## src/rtl/regfile_wb_arbiter.sv

```systemverilog
// regfile_wb_arbiter: shares the register file write port between ALU and load writebacks
module regfile_wb_arbiter #(
  parameter int MAX_WAIT = 3,
  parameter int ZERO_REG = 31
) (
  input  logic        clk,
  input  logic        reset_n,
  input  logic        freeze,
  input  logic        req0_valid,
  input  logic [4:0]  req0_addr,
  input  logic [63:0] req0_data,
  output logic        req0_ready,
  input  logic        req1_valid,
  input  logic [4:0]  req1_addr,
  input  logic [63:0] req1_data,
  output logic        req1_ready,
  output logic        RegWrite,
  output logic [4:0]  WriteRegister,
  output logic [63:0] WriteData,
  output logic [3:0]  wait_cnt
);
  localparam logic [3:0] MW = 4'(MAX_WAIT);
  localparam logic [4:0] ZR = 5'(ZERO_REG);
  logic        starve;
  logic        xfer;
  logic [4:0]  addr;
  logic [63:0] data;
  // loads win contention until the ALU has been stalled MAX_WAIT cycles
  always_comb begin
    starve     = wait_cnt == MW;
    req0_ready = reset_n && !freeze && req0_valid && (!req1_valid || starve);
    req1_ready = reset_n && !freeze && req1_valid && !(req0_valid && starve);
    xfer       = req0_ready || req1_ready;
    addr       = req0_ready ? req0_addr : req1_addr;
    data       = req0_ready ? req0_data : req1_data;
  end
  // registered write port and ALU starvation counter
  always_ff @(posedge clk or negedge reset_n) begin
    if (!reset_n) begin
      RegWrite      <= 1'b0;
      WriteRegister <= '0;
      WriteData     <= '0;
      wait_cnt      <= '0;
    end else begin
      RegWrite <= xfer && addr != ZR;
      if (xfer) begin
        WriteRegister <= addr;
        WriteData     <= data;
      end
      wait_cnt <= req0_ready ? '0 :
                  (req0_valid && !freeze && !starve) ? wait_cnt + 4'd1 : wait_cnt;
    end
  end
endmodule

```

## config.mk

```make
export PLATFORM = ihp-sg13g2
export DESIGN_NAME = regfile_wb_arbiter
export DESIGN_NICKNAME = d
export VERILOG_FILES = /design/src/rtl/regfile_wb_arbiter.sv
export SDC_FILE = /design/constraint.sdc
export NUM_CORES = 1
export LEC_CHECK = 0
export ABC_AREA = 1
export ABC_CLOCK_PERIOD_IN_PS = 1660
export BUFFER_PORTS_ARGS = -buffer_cell sg13g2_buf_2
export CORE_MARGIN = 24
export CORE_UTILIZATION = 45
export CTS_CLUSTER_DIAMETER = 60
export CTS_CLUSTER_SIZE = 5
export DETAILED_ROUTE_END_ITERATION = 10
export PLACE_DENSITY = 0.79
export SETUP_SLACK_MARGIN = 0.15
export SLEW_MARGIN = 20
export SYNTH_ARGS = -nofsm -noshare
export SYNTH_HDL_FRONTEND = slang
export SYNTH_SLANG_ARGS = --single-unit
```

## constraint.sdc

```tcl
create_clock -name clk -period 1.66 [get_ports clk]
set_input_delay 0.249 -clock clk [delete_from_list [all_inputs] [get_ports clk]]
set_output_delay 0.249 -clock clk [all_outputs]
set_load 0.005 [all_outputs]
```

==> results.txt, run 1 <==
Status -> complete, but fails checks
Failing checks -> max-fanout violations
Tap cells -> 0
I/O pin cnt -> 219
Nets -> 836
Synth top cells by count -> dfrbpq_1 (74), nor2_1 (73), a21oi_1 (67)
H-tree depth -> 4
Final Max Tran Viols -> 0
Post-DP HPWL -> 17400 um
First-pass GRT wire length -> 29600 um
TritonRoute pass-1 iters -> 4
Critical path endpoint category -> primary output
CP arrival -> 1.13 ns
DR WL Metal3 -> 10300 um
GRT Util Overall -> 9.28%
Wire length per cell -> 29.6 um
Crit path required time -> 1.41 ns
WL Metal2 -> 9990 um
DRC Markers -> 0
Slew headroom -> 90.5%
Reg2reg end -> WriteData[57]
Worst vdd ir -> 6430 uV
Largest net degree at the start of global routing -> 17
Syn. warnings -> 1
Cells after synthesis -> 415
R2R setup slack -> 0.44 ns
Clock transition at path regs -> 0.03 ns
Syn-to-layout area delta -> 37.1%
Top cells by area, synth -> dfrbpq_1 (54%), a21oi_1 (9.0%), nand2b_1 (8.8%)
Syn nets -> 558
Initial drt markers -> 188
Critical-path maximum fanout -> 8
Input/output buffers -> 218
CTS tree -> done
CTS Buf Count -> 17
Initial Utilization -> 47.2%
Max-Cap Viols -> 0
Full die area -> 29100 sq um
Power Density -> 566 nW/um^2
Max-fanout violation count -> 1
Leading area contributor after synthesis -> dfrbpq_1
Leakage -> 378 nW
Startpoint Class -> register
Clock insertion delay at the later pin of the skew report -> 0.33 ns
Worst min-delay path class -> input pin to register
Crit. Startpoint -> wait_cnt[1]
R2R Path Start -> wait_cnt[1]
Max Fclk -> 726 MHz
Syn Area/Cell -> 16.3 sq um
Proportion of layout cells with a drive suffix above 1 -> 36.4%
Final setup TNS -> 0 ns
RSZ-0062 raised after global routing -> false
Setup violators final -> 0
Fin crit share -> 83.0%
Min Tclk post-route -> 1.38 ns
Sink Count -> 74
Area of the core -> 14300 sq um
Slew @ Worst Pin -> 0.239 ns
Inst Count DP -> 673
Unique cell type count in the Yosys netlist -> 22
Overall routed net length -> 20600 um
Die Y -> 171 um
Vias in the first global route -> 4128
Post-route ant nets -> 0
Num rows -> 31
Initial antenna violation count -> 0
Metal4 WL -> 283 um
Horiz. Die Dim -> 171 um
Mapped Area -> 6770 sq um
Via count -> 3856
Final Hold Fails -> 0
Min-delay src -> req0_data[59]
Grt total ovfl -> 0
Top-area cell type share of the netlist area -> 53.6%
Register bit total from synthesis -> 74
Antenna cells -> 0
Clock Skew -> 0.00353 ns
Count leader, synth -> dfrbpq_1
Worst hold endpoint -> WriteData[59]
DR vias/cell -> 5.53
R2R depth -> 10
Clock tree buffer depth -> 2
CP Class -> register to primary output
Top_reg_cell synth -> dfrbpq_1
Hold depth -> 3
Post-Layout Cell Count -> 697
Routability cong. -> 0.632
Root buffer cell -> buf_4
Register area share after synthesis -> 53.6%
[cell type report]
type | instances | area (sq um)
fillers | 763 | 5060
flip-flops and latches | 74 | 3630
multi-input cells | 305 | 2670
repair buffers | 288 | 2510
clock buffers | 17 | 392
inverters | 7 | 49.0
clock inverters | 6 | 32.7
[flip-flops by register name, summed over array words and instances (netlist names)]
signal / flops
RegWrite: 1
WriteData: 64
WriteRegister: 5
wait_cnt: 4
[layout by cell type, fill, tap and decap left out]
| cell | synthesis | final |
|---|---|---|
| inv_2 | 3 | 3 |
| o21ai_1 | 66 | 66 |
| buf_1 | 6 | 61 |
| nand2b_1 | 66 | 66 |
| nand3_1 | 6 | 6 |
| inv_4 | 1 | 1 |
| nor3_1 | 2 | 2 |
| a21oi_1 | 67 | 67 |
| inv_1 | 3 | 9 |
| buf_2 | 7 | 225 |
| and2_1 | 1 | 1 |
| nor2b_1 | 5 | 5 |
| nand3b_1 | 1 | 1 |
| nor3_2 | 1 | 1 |
| buf_4 | 6 | 3 |
| dfrbpq_2 | 0 | 1 |
| buf_8 | 10 | 16 |
| nand2_1 | 10 | 9 |
| nand2_2 | 3 | 4 |
| nor2_1 | 73 | 73 |
| mux2_1 | 3 | 3 |
| and3_1 | 1 | 1 |
| dfrbpq_1 | 74 | 73 |
[kinds of logic (layout without fill, tap and decap cells)]
logic type / count (synthesis) / in the layout / synth area share (%)
buffers and inverters: 36 / 318 / 7.08
AOI/OAI and AO/OA: 133 / 133 / 17.8
DFF: 74 / 74 / 53.6
and+or+nand+nor: 169 / 169 / 20.7
muxes: 3 / 3 / 0.804
[worst max-delay path by stage]
stage                                to  slack, ns  cells after the start
after floorplan           WriteData[30]       0.63                      8
after global placement    WriteData[42]       0.32                      7
after detailed placement  WriteData[43]       0.20                     10
after CTS                    req0_ready       0.16                      8
after global routing         req0_ready       0.18                      8
final                        req0_ready       0.28                      8
[per-layer routing]
| layer | part of all wire, % | track usage, % |
|---|---|---|
| Metal4 | 1.4 | 0 |
| Metal5 | 0.044 | 0 |
| Metal3 | 50 | 16.3 |
| Metal2 | 48 | 21.2 |
[critical path, stage by stage (launching register included)]
cell	delay (ns)
dfrbpq_1	0.21
nand2_2	0.07
inv_1	0.04
nand2_2	0.07
nand2_2	0.06
nand2_2	0.07
inv_4	0.06
buf_4	0.12
buf_2	0.09
[timing repair]
item / CTS / global route
hold endpoints to repair: 0 / 0
hold buffers: 0 / 0
setup endpoints to repair: 0 / 1
gates resized for setup: 0 / 3
setup buffers: 0 / 1
[per-stage QoR]
stage          area (sq um)  total power [mW]  utilization, %  worst slack (ns)  hold WS (ns)
2_1_floorplan          6770              3.44               -             0.627         0.289
3_3_place_gp           8820              4.00            61.5             0.317         0.296
3_5_place_dp           8840              4.04            61.6             0.200         0.295
4_1_cts                9260              5.27            64.6             0.165         0.106
5_1_grt                9280              5.48            64.7             0.179        0.0959
6_report               9280              5.25            64.7             0.282         0.123
[where the power goes]
part	internal, mW	switching [mW]	total [mW]
registers	2.85	0.142	2.99
logic	0.550	0.497	1.05
clock network	0.736	0.476	1.21
total	4.13	1.12	5.25
No activity file was read; power rests on OpenSTA's default activity.
==> run 2: changes to the inputs <==
Settings changed: ABC_CLOCK_PERIOD_IN_PS 1660 to 1450.
Clock period 1.66 ns to 1.45 ns, I/O delays scaled along.
==> results.txt, run 2 (same netlist as run 1, synthesis figures left out) <==
Critical path endpoint category -> primary output
R2R Path Start -> wait_cnt[0]
Overall routed net length -> 20300 um
Slew @ Worst Pin -> 0.236 ns
Critical-path maximum fanout -> 8
Initial drt markers -> 194
Most used cell, CP -> nand2_2
Min Tclk post-route -> 1.23 ns
Crit. Startpoint -> wait_cnt[0]
Final setup TNS -> 0 ns
Nets -> 839
Full die area -> 29100 sq um
Grt total ovfl -> 0
Max incr delay on CP -> 0.20 ns
Crit path max-delay cell type -> dfrbpq_2
Final Util -> 65.4%
TritonRoute pass-1 iters -> 4
Root buffer cell -> buf_4
Final Max Tran Viols -> 0
Status -> complete, but fails checks
Power Density -> 645 nW/um^2
I/O pin cnt -> 219
CTS Buf Count -> 17
Leakage -> 379 nW
H-tree depth -> 4
Clock tree buffer depth -> 2
Setup violators final -> 0
Via count -> 3836
CP arrival -> 1.01 ns
CTS tree -> done
Register Area -> 3630 sq um
First-pass GRT wire length -> 29000 um
DR vias/cell -> 5.48
Clock insertion delay at the later pin of the skew report -> 0.33 ns
# fillers -> 741
Max-Cap Viols -> 0
Routability cong. -> 0.637
Commonest non-fill, non-tap cell in the layout -> buf_2
Area of the core -> 14300 sq um
Fin crit share -> 84.8%
RSZ-0062 raised after global routing -> true
Largest regs -> WriteData: 64 flops, WriteRegister: 5 flops, wait_cnt: 4 flops
Initial antenna violation count -> 0
Antenna cells -> 0
Max Fclk -> 814 MHz
Proportion of layout cells with a drive suffix above 1 -> 37.4%
Failing checks -> max-fanout violations
Clock Skew -> 0.00377 ns
Pwr Total -> 6.05 mW
Max-fanout violation count -> 1
Multi-input logic area -> 2670 sq um
DRC Markers -> 0
CP Class -> register to primary output
Die Y -> 171 um
Placed cell area -> 8850 sq um
Post-route ant nets -> 0
Wire length per cell -> 29.0 um
Crit path required time -> 1.23 ns
Crit-path leading delay family -> simple AND/OR/NAND/NOR gates
Vias in the first global route -> 4172
Max reg flops -> 64
Post-Layout Cell Count -> 700
Startpoint Class -> register
Final Hold Fails -> 0
Worst vdd ir -> 7500 uV
Clock transition at path regs -> 0.03 ns
Sink Count -> 74
Inst Count DP -> 670
Syn-to-layout area delta -> 38.5%
Worst min-delay path class -> input pin to register
Slew headroom -> 90.6%
Tap cells -> 0
Largest net degree at the start of global routing -> 17
Worst path bufs/invs -> 4
Most frequent cells in the layout -> buf_2 (225), nor2_1 (72), dfrbpq_1 (70)
Initial Utilization -> 47.2%
Final Cell Area -> 9380 sq um
Largest Register -> WriteData
Input/output buffers -> 218
GRT Util Overall -> 9.13%
Min-delay src -> req0_data[45]
Cell-by-cell trace of the critical path -> nand2_2, inv_2, nand2_2, nand2_2, nand2_2, inv_4, buf_16, buf_2
Horiz. Die Dim -> 171 um
Post-CTS Hold Buffers -> 0
Post-DP HPWL -> 17100 um
Num rows -> 31
-- run 2: power by group --
part           internal [mW]  total (mW)  switching (mW)
sequential              3.27        3.43           0.166
combinational          0.651        1.22           0.569
clock                  0.844        1.40           0.556
total                   4.76        6.05            1.29
-- run 2: per-stage QoR --
step / hold WS (ns) / setup slack (ns)
after CTS: 0.0742 / 0.178
after global placement: 0.298 / 0.208
final: 0.0836 / 0.221
after global routing: 0.0607 / 0.131
after detailed placement: 0.299 / 0.169
after floorplan: 0.289 / 0.448
-- run 2: area by class of cell --
class / count / area share (%)
clock buffer: 17 / 4.18
sequential: 74 / 38.7
multi-input combinational: 305 / 28.5
clock inverter: 6 / 0.348
inverter: 7 / 0.542
timing repair buffer: 291 / 27.7
-- run 2: final timing paths --
path,cells after the start,end,slack [ns]
min in group asynchronous,2,wait_cnt[0],0.28
max,8,req0_ready,0.22
max reg2reg,11,WriteData[6],0.24
max in group asynchronous,4,WriteRegister[4],0.63
min,3,WriteData[45],0.08
min reg2reg,2,WriteRegister[2],0.31
-- run 2: routing by layer --
metal	GRT usage [%]	routed length [um]	vias up
Metal1	-	-	2011
Metal2	20.5	9680	1751
Metal3	16.3	10300	74
Metal4	0.0933	371	0
Metal5	0	0	-
-- run 2: repair_timing --
item | CTS | global route
gates resized for setup | 4 | 6
setup buffers | 4 | 3
endpoints found under the setup margin | 2 | 30
pin swaps | 2 | 3
-- run 2: worst reg2reg max path, stage delays in order, from the launching register on --
cell and delay, ns:
dfrbpq_2 0.20, nand2_2 0.06, inv_2 0.03, nand2_2 0.07, nand2_2 0.05, nand2_2 0.07
buf_1 0.11, buf_8 0.10, buf_4 0.09, buf_1 0.13, o21ai_1 0.13, a21oi_1 0.05
==> run 3: changes to the inputs <==
Settings changed: ABC_CLOCK_PERIOD_IN_PS 1450 to 1000, CORE_UTILIZATION 45 to 42, PLACE_DENSITY 0.79 to 0.78.
Clock period 1.45 ns to 1 ns, I/O delays scaled along.
==> results.txt, run 3 (same netlist as run 1, synthesis figures left out) <==
Combinational power share -> 26.1%
Critical-path maximum fanout -> 8
Fin crit share -> 136%
Area of the core -> 15300 sq um
CP Class -> register to register
Root buffer cell -> buf_4
Max reg flops -> 64
Seq pwr share -> 52.5%
Power Density -> 838 nW/um^2
Syn-to-layout area delta -> 67.1%
Pwr Total -> 9.48 mW
Sink Count -> 74
CTS tree -> done
Antenna cells -> 0
Initial antenna violation count -> 0
Largest Register -> WriteData
Horiz. Die Dim -> 175 um
Full die area -> 30600 sq um
Worst hold endpoint -> WriteData[24]
TritonRoute pass-1 iters -> 4
Clock tree buffer depth -> 2
Max-Cap Viols -> 0
Overall routed net length -> 23400 um
R2R setup slack -> -0.36 ns
H-tree depth -> 4
Max Fclk -> 736 MHz
Hold depth -> 3
First-pass GRT wire length -> 32200 um
Clock Skew -> 0.00434 ns
Grt total ovfl -> 0
Failing checks -> max-fanout violations, negative setup slack
Setup violators final -> 75
Final setup TNS -> -18.08 ns
Tap cells -> 0
Cell-by-cell trace of the critical path -> nand2_2, inv_2, nand2_2, nand2_2, nand2_2, buf_1, buf_1, buf_1, buf_2, buf_8, buf_16, buf_8, o21ai_1, a21oi_1
GRT Util Overall -> 9.43%
Status -> complete, but fails checks
Crit path max-delay cell type -> dfrbpq_2
Psw -> 2.11 mW
Most used cell, CP -> nand2_2
Final Hold Fails -> 0
Proportion of layout cells with a drive suffix above 1 -> 46.3%
R2R Path Start -> wait_cnt[1]
Max incr delay on CP -> 0.20 ns
CP arrival -> 1.57 ns
Worst min-delay path class -> input pin to register
Vias in the first global route -> 4361
Min Tclk post-route -> 1.36 ns
Routability cong. -> 0.617
DRC Markers -> 0
Leakage -> 376 nW
Crit path required time -> 1.21 ns
DR vias/cell -> 5.58
Post-route ant nets -> 0
Slew @ Worst Pin -> 0.253 ns
# fillers -> 659
Clock transition at path regs -> 0.03 ns
Largest regs -> WriteData: 64 flops, WriteRegister: 5 flops, wait_cnt: 4 flops
Post-layout worst setup margin -> -0.359 ns
Clock insertion delay at the later pin of the skew report -> 0.33 ns
R2R depth -> 14
Net Sw Frac -> 22.3%
Reg2reg end -> WriteData[62]
Min-delay src -> req1_data[24]
Final hold slack -> 0.0221 ns
Num rows -> 32
Post-DP HPWL -> 17700 um
Nets -> 914
Input/output buffers -> 218
Final Max Tran Viols -> 0
Wire length per cell -> 30.1 um
Initial drt markers -> 236
Via count -> 4328
Most frequent cells in the layout -> buf_2 (238), dfrbpq_1 (71), nand2b_1 (66), o21ai_1 (66), nor2_1 (58)
Largest net degree at the start of global routing -> 17
Max-fanout violation count -> 1
Commonest non-fill, non-tap cell in the layout -> buf_2
RSZ-0062 raised after global routing -> true
Die Y -> 175 um
Internal power -> 7.36 mW
Worst vdd ir -> 18600 uV
Initial Utilization -> 44.2%
Startpoint Class -> register
Dpl ws -> -0.218 ns
Critical path endpoint category -> register
Clock power share -> 21.4%
CTS Buf Count -> 17
I/O pin cnt -> 219
Slew headroom -> 89.9%
## run 3: changes by cell type in the layout (fill, tap and decap cells not counted), moves of 4 or more
cell / previous run / this run
buf_8: 17 / 43
nor2_1: 72 / 58
a21oi_2: 0 / 10
buf_1: 61 / 57
nand2_1: 9 / 2
buf_2: 225 / 238
nand2_2: 4 / 11
dlygate4sd3_1: 0 / 16
buf_4: 4 / 13
buf_16: 1 / 16
a21oi_1: 67 / 57
nor2_2: 1 / 15
## run 3: metrics by stage
stage,std cells,instance area [sq um],util (%)
final,775,11300,73.8
after detailed placement,689,9340,61.0
after floorplan,415,6860,-
after global placement,688,9340,60.9
after CTS,743,10300,67.4
after global routing,775,11300,73.8
## run 3: area by class of cell
cell class	count	area (sq um)	area share [%]
timing repair buffer	366	4370	38.7
clock inverter	6	32.7	0.289
multi-input combinational	305	2820	25.0
sequential	74	3630	32.1
inverter	7	58.1	0.514
clock buffer	17	392	3.47
## run 3: timing repair
item | 4_1_cts | 5_1_grt
gates resized for setup | 47 | 64
hold buffers | 1 | 15
setup buffers | 30 | 17
hold endpoints to repair | 1 | 11
setup endpoints to repair | 79 | 80
pin swaps | 13 | 20
## run 3: worst max-delay path, delay by kind of cell, from the launching register on
family / cells / cell delay (ns)
buffers and inverters: 8 / 0.61
and+or+nand+nor: 4 / 0.23
DFF: 1 / 0.20
AOI/OAI and AO/OA: 2 / 0.19
## run 3: worst max-delay path by stage
stage                start       endpoint  slack, ns
4_1_cts        wait_cnt[0]     req0_ready      -0.25
6_report       wait_cnt[1]  WriteData[62]      -0.36
2_1_floorplan  wait_cnt[1]  WriteData[31]       0.06
5_1_grt        wait_cnt[1]  WriteData[56]      -0.42
3_5_place_dp       reset_n  WriteData[22]      -0.22
3_3_place_gp        freeze   WriteData[0]      -0.07
## run 3: power by group through the flow
stage                     clock network, mW  registers, mW  logic (mW)
after floorplan                           0           4.96       0.779
after global placement                    0           4.96        1.85
after detailed placement                  0           4.99        1.91
after CTS                              2.05           4.96        2.14
after global routing                   2.17           5.01        2.68
final                                  2.03           4.97        2.47
## run 3: metal layers
layer	part of all wire, %	routed length, um	GRT usage [%]	up-vias
Metal5	0.017	4	0	-
Metal4	3.6	846	0.173	4
Metal3	43	10100	15.4	149
Metal2	53	12500	23.0	2010
Metal1	-	-	-	2165
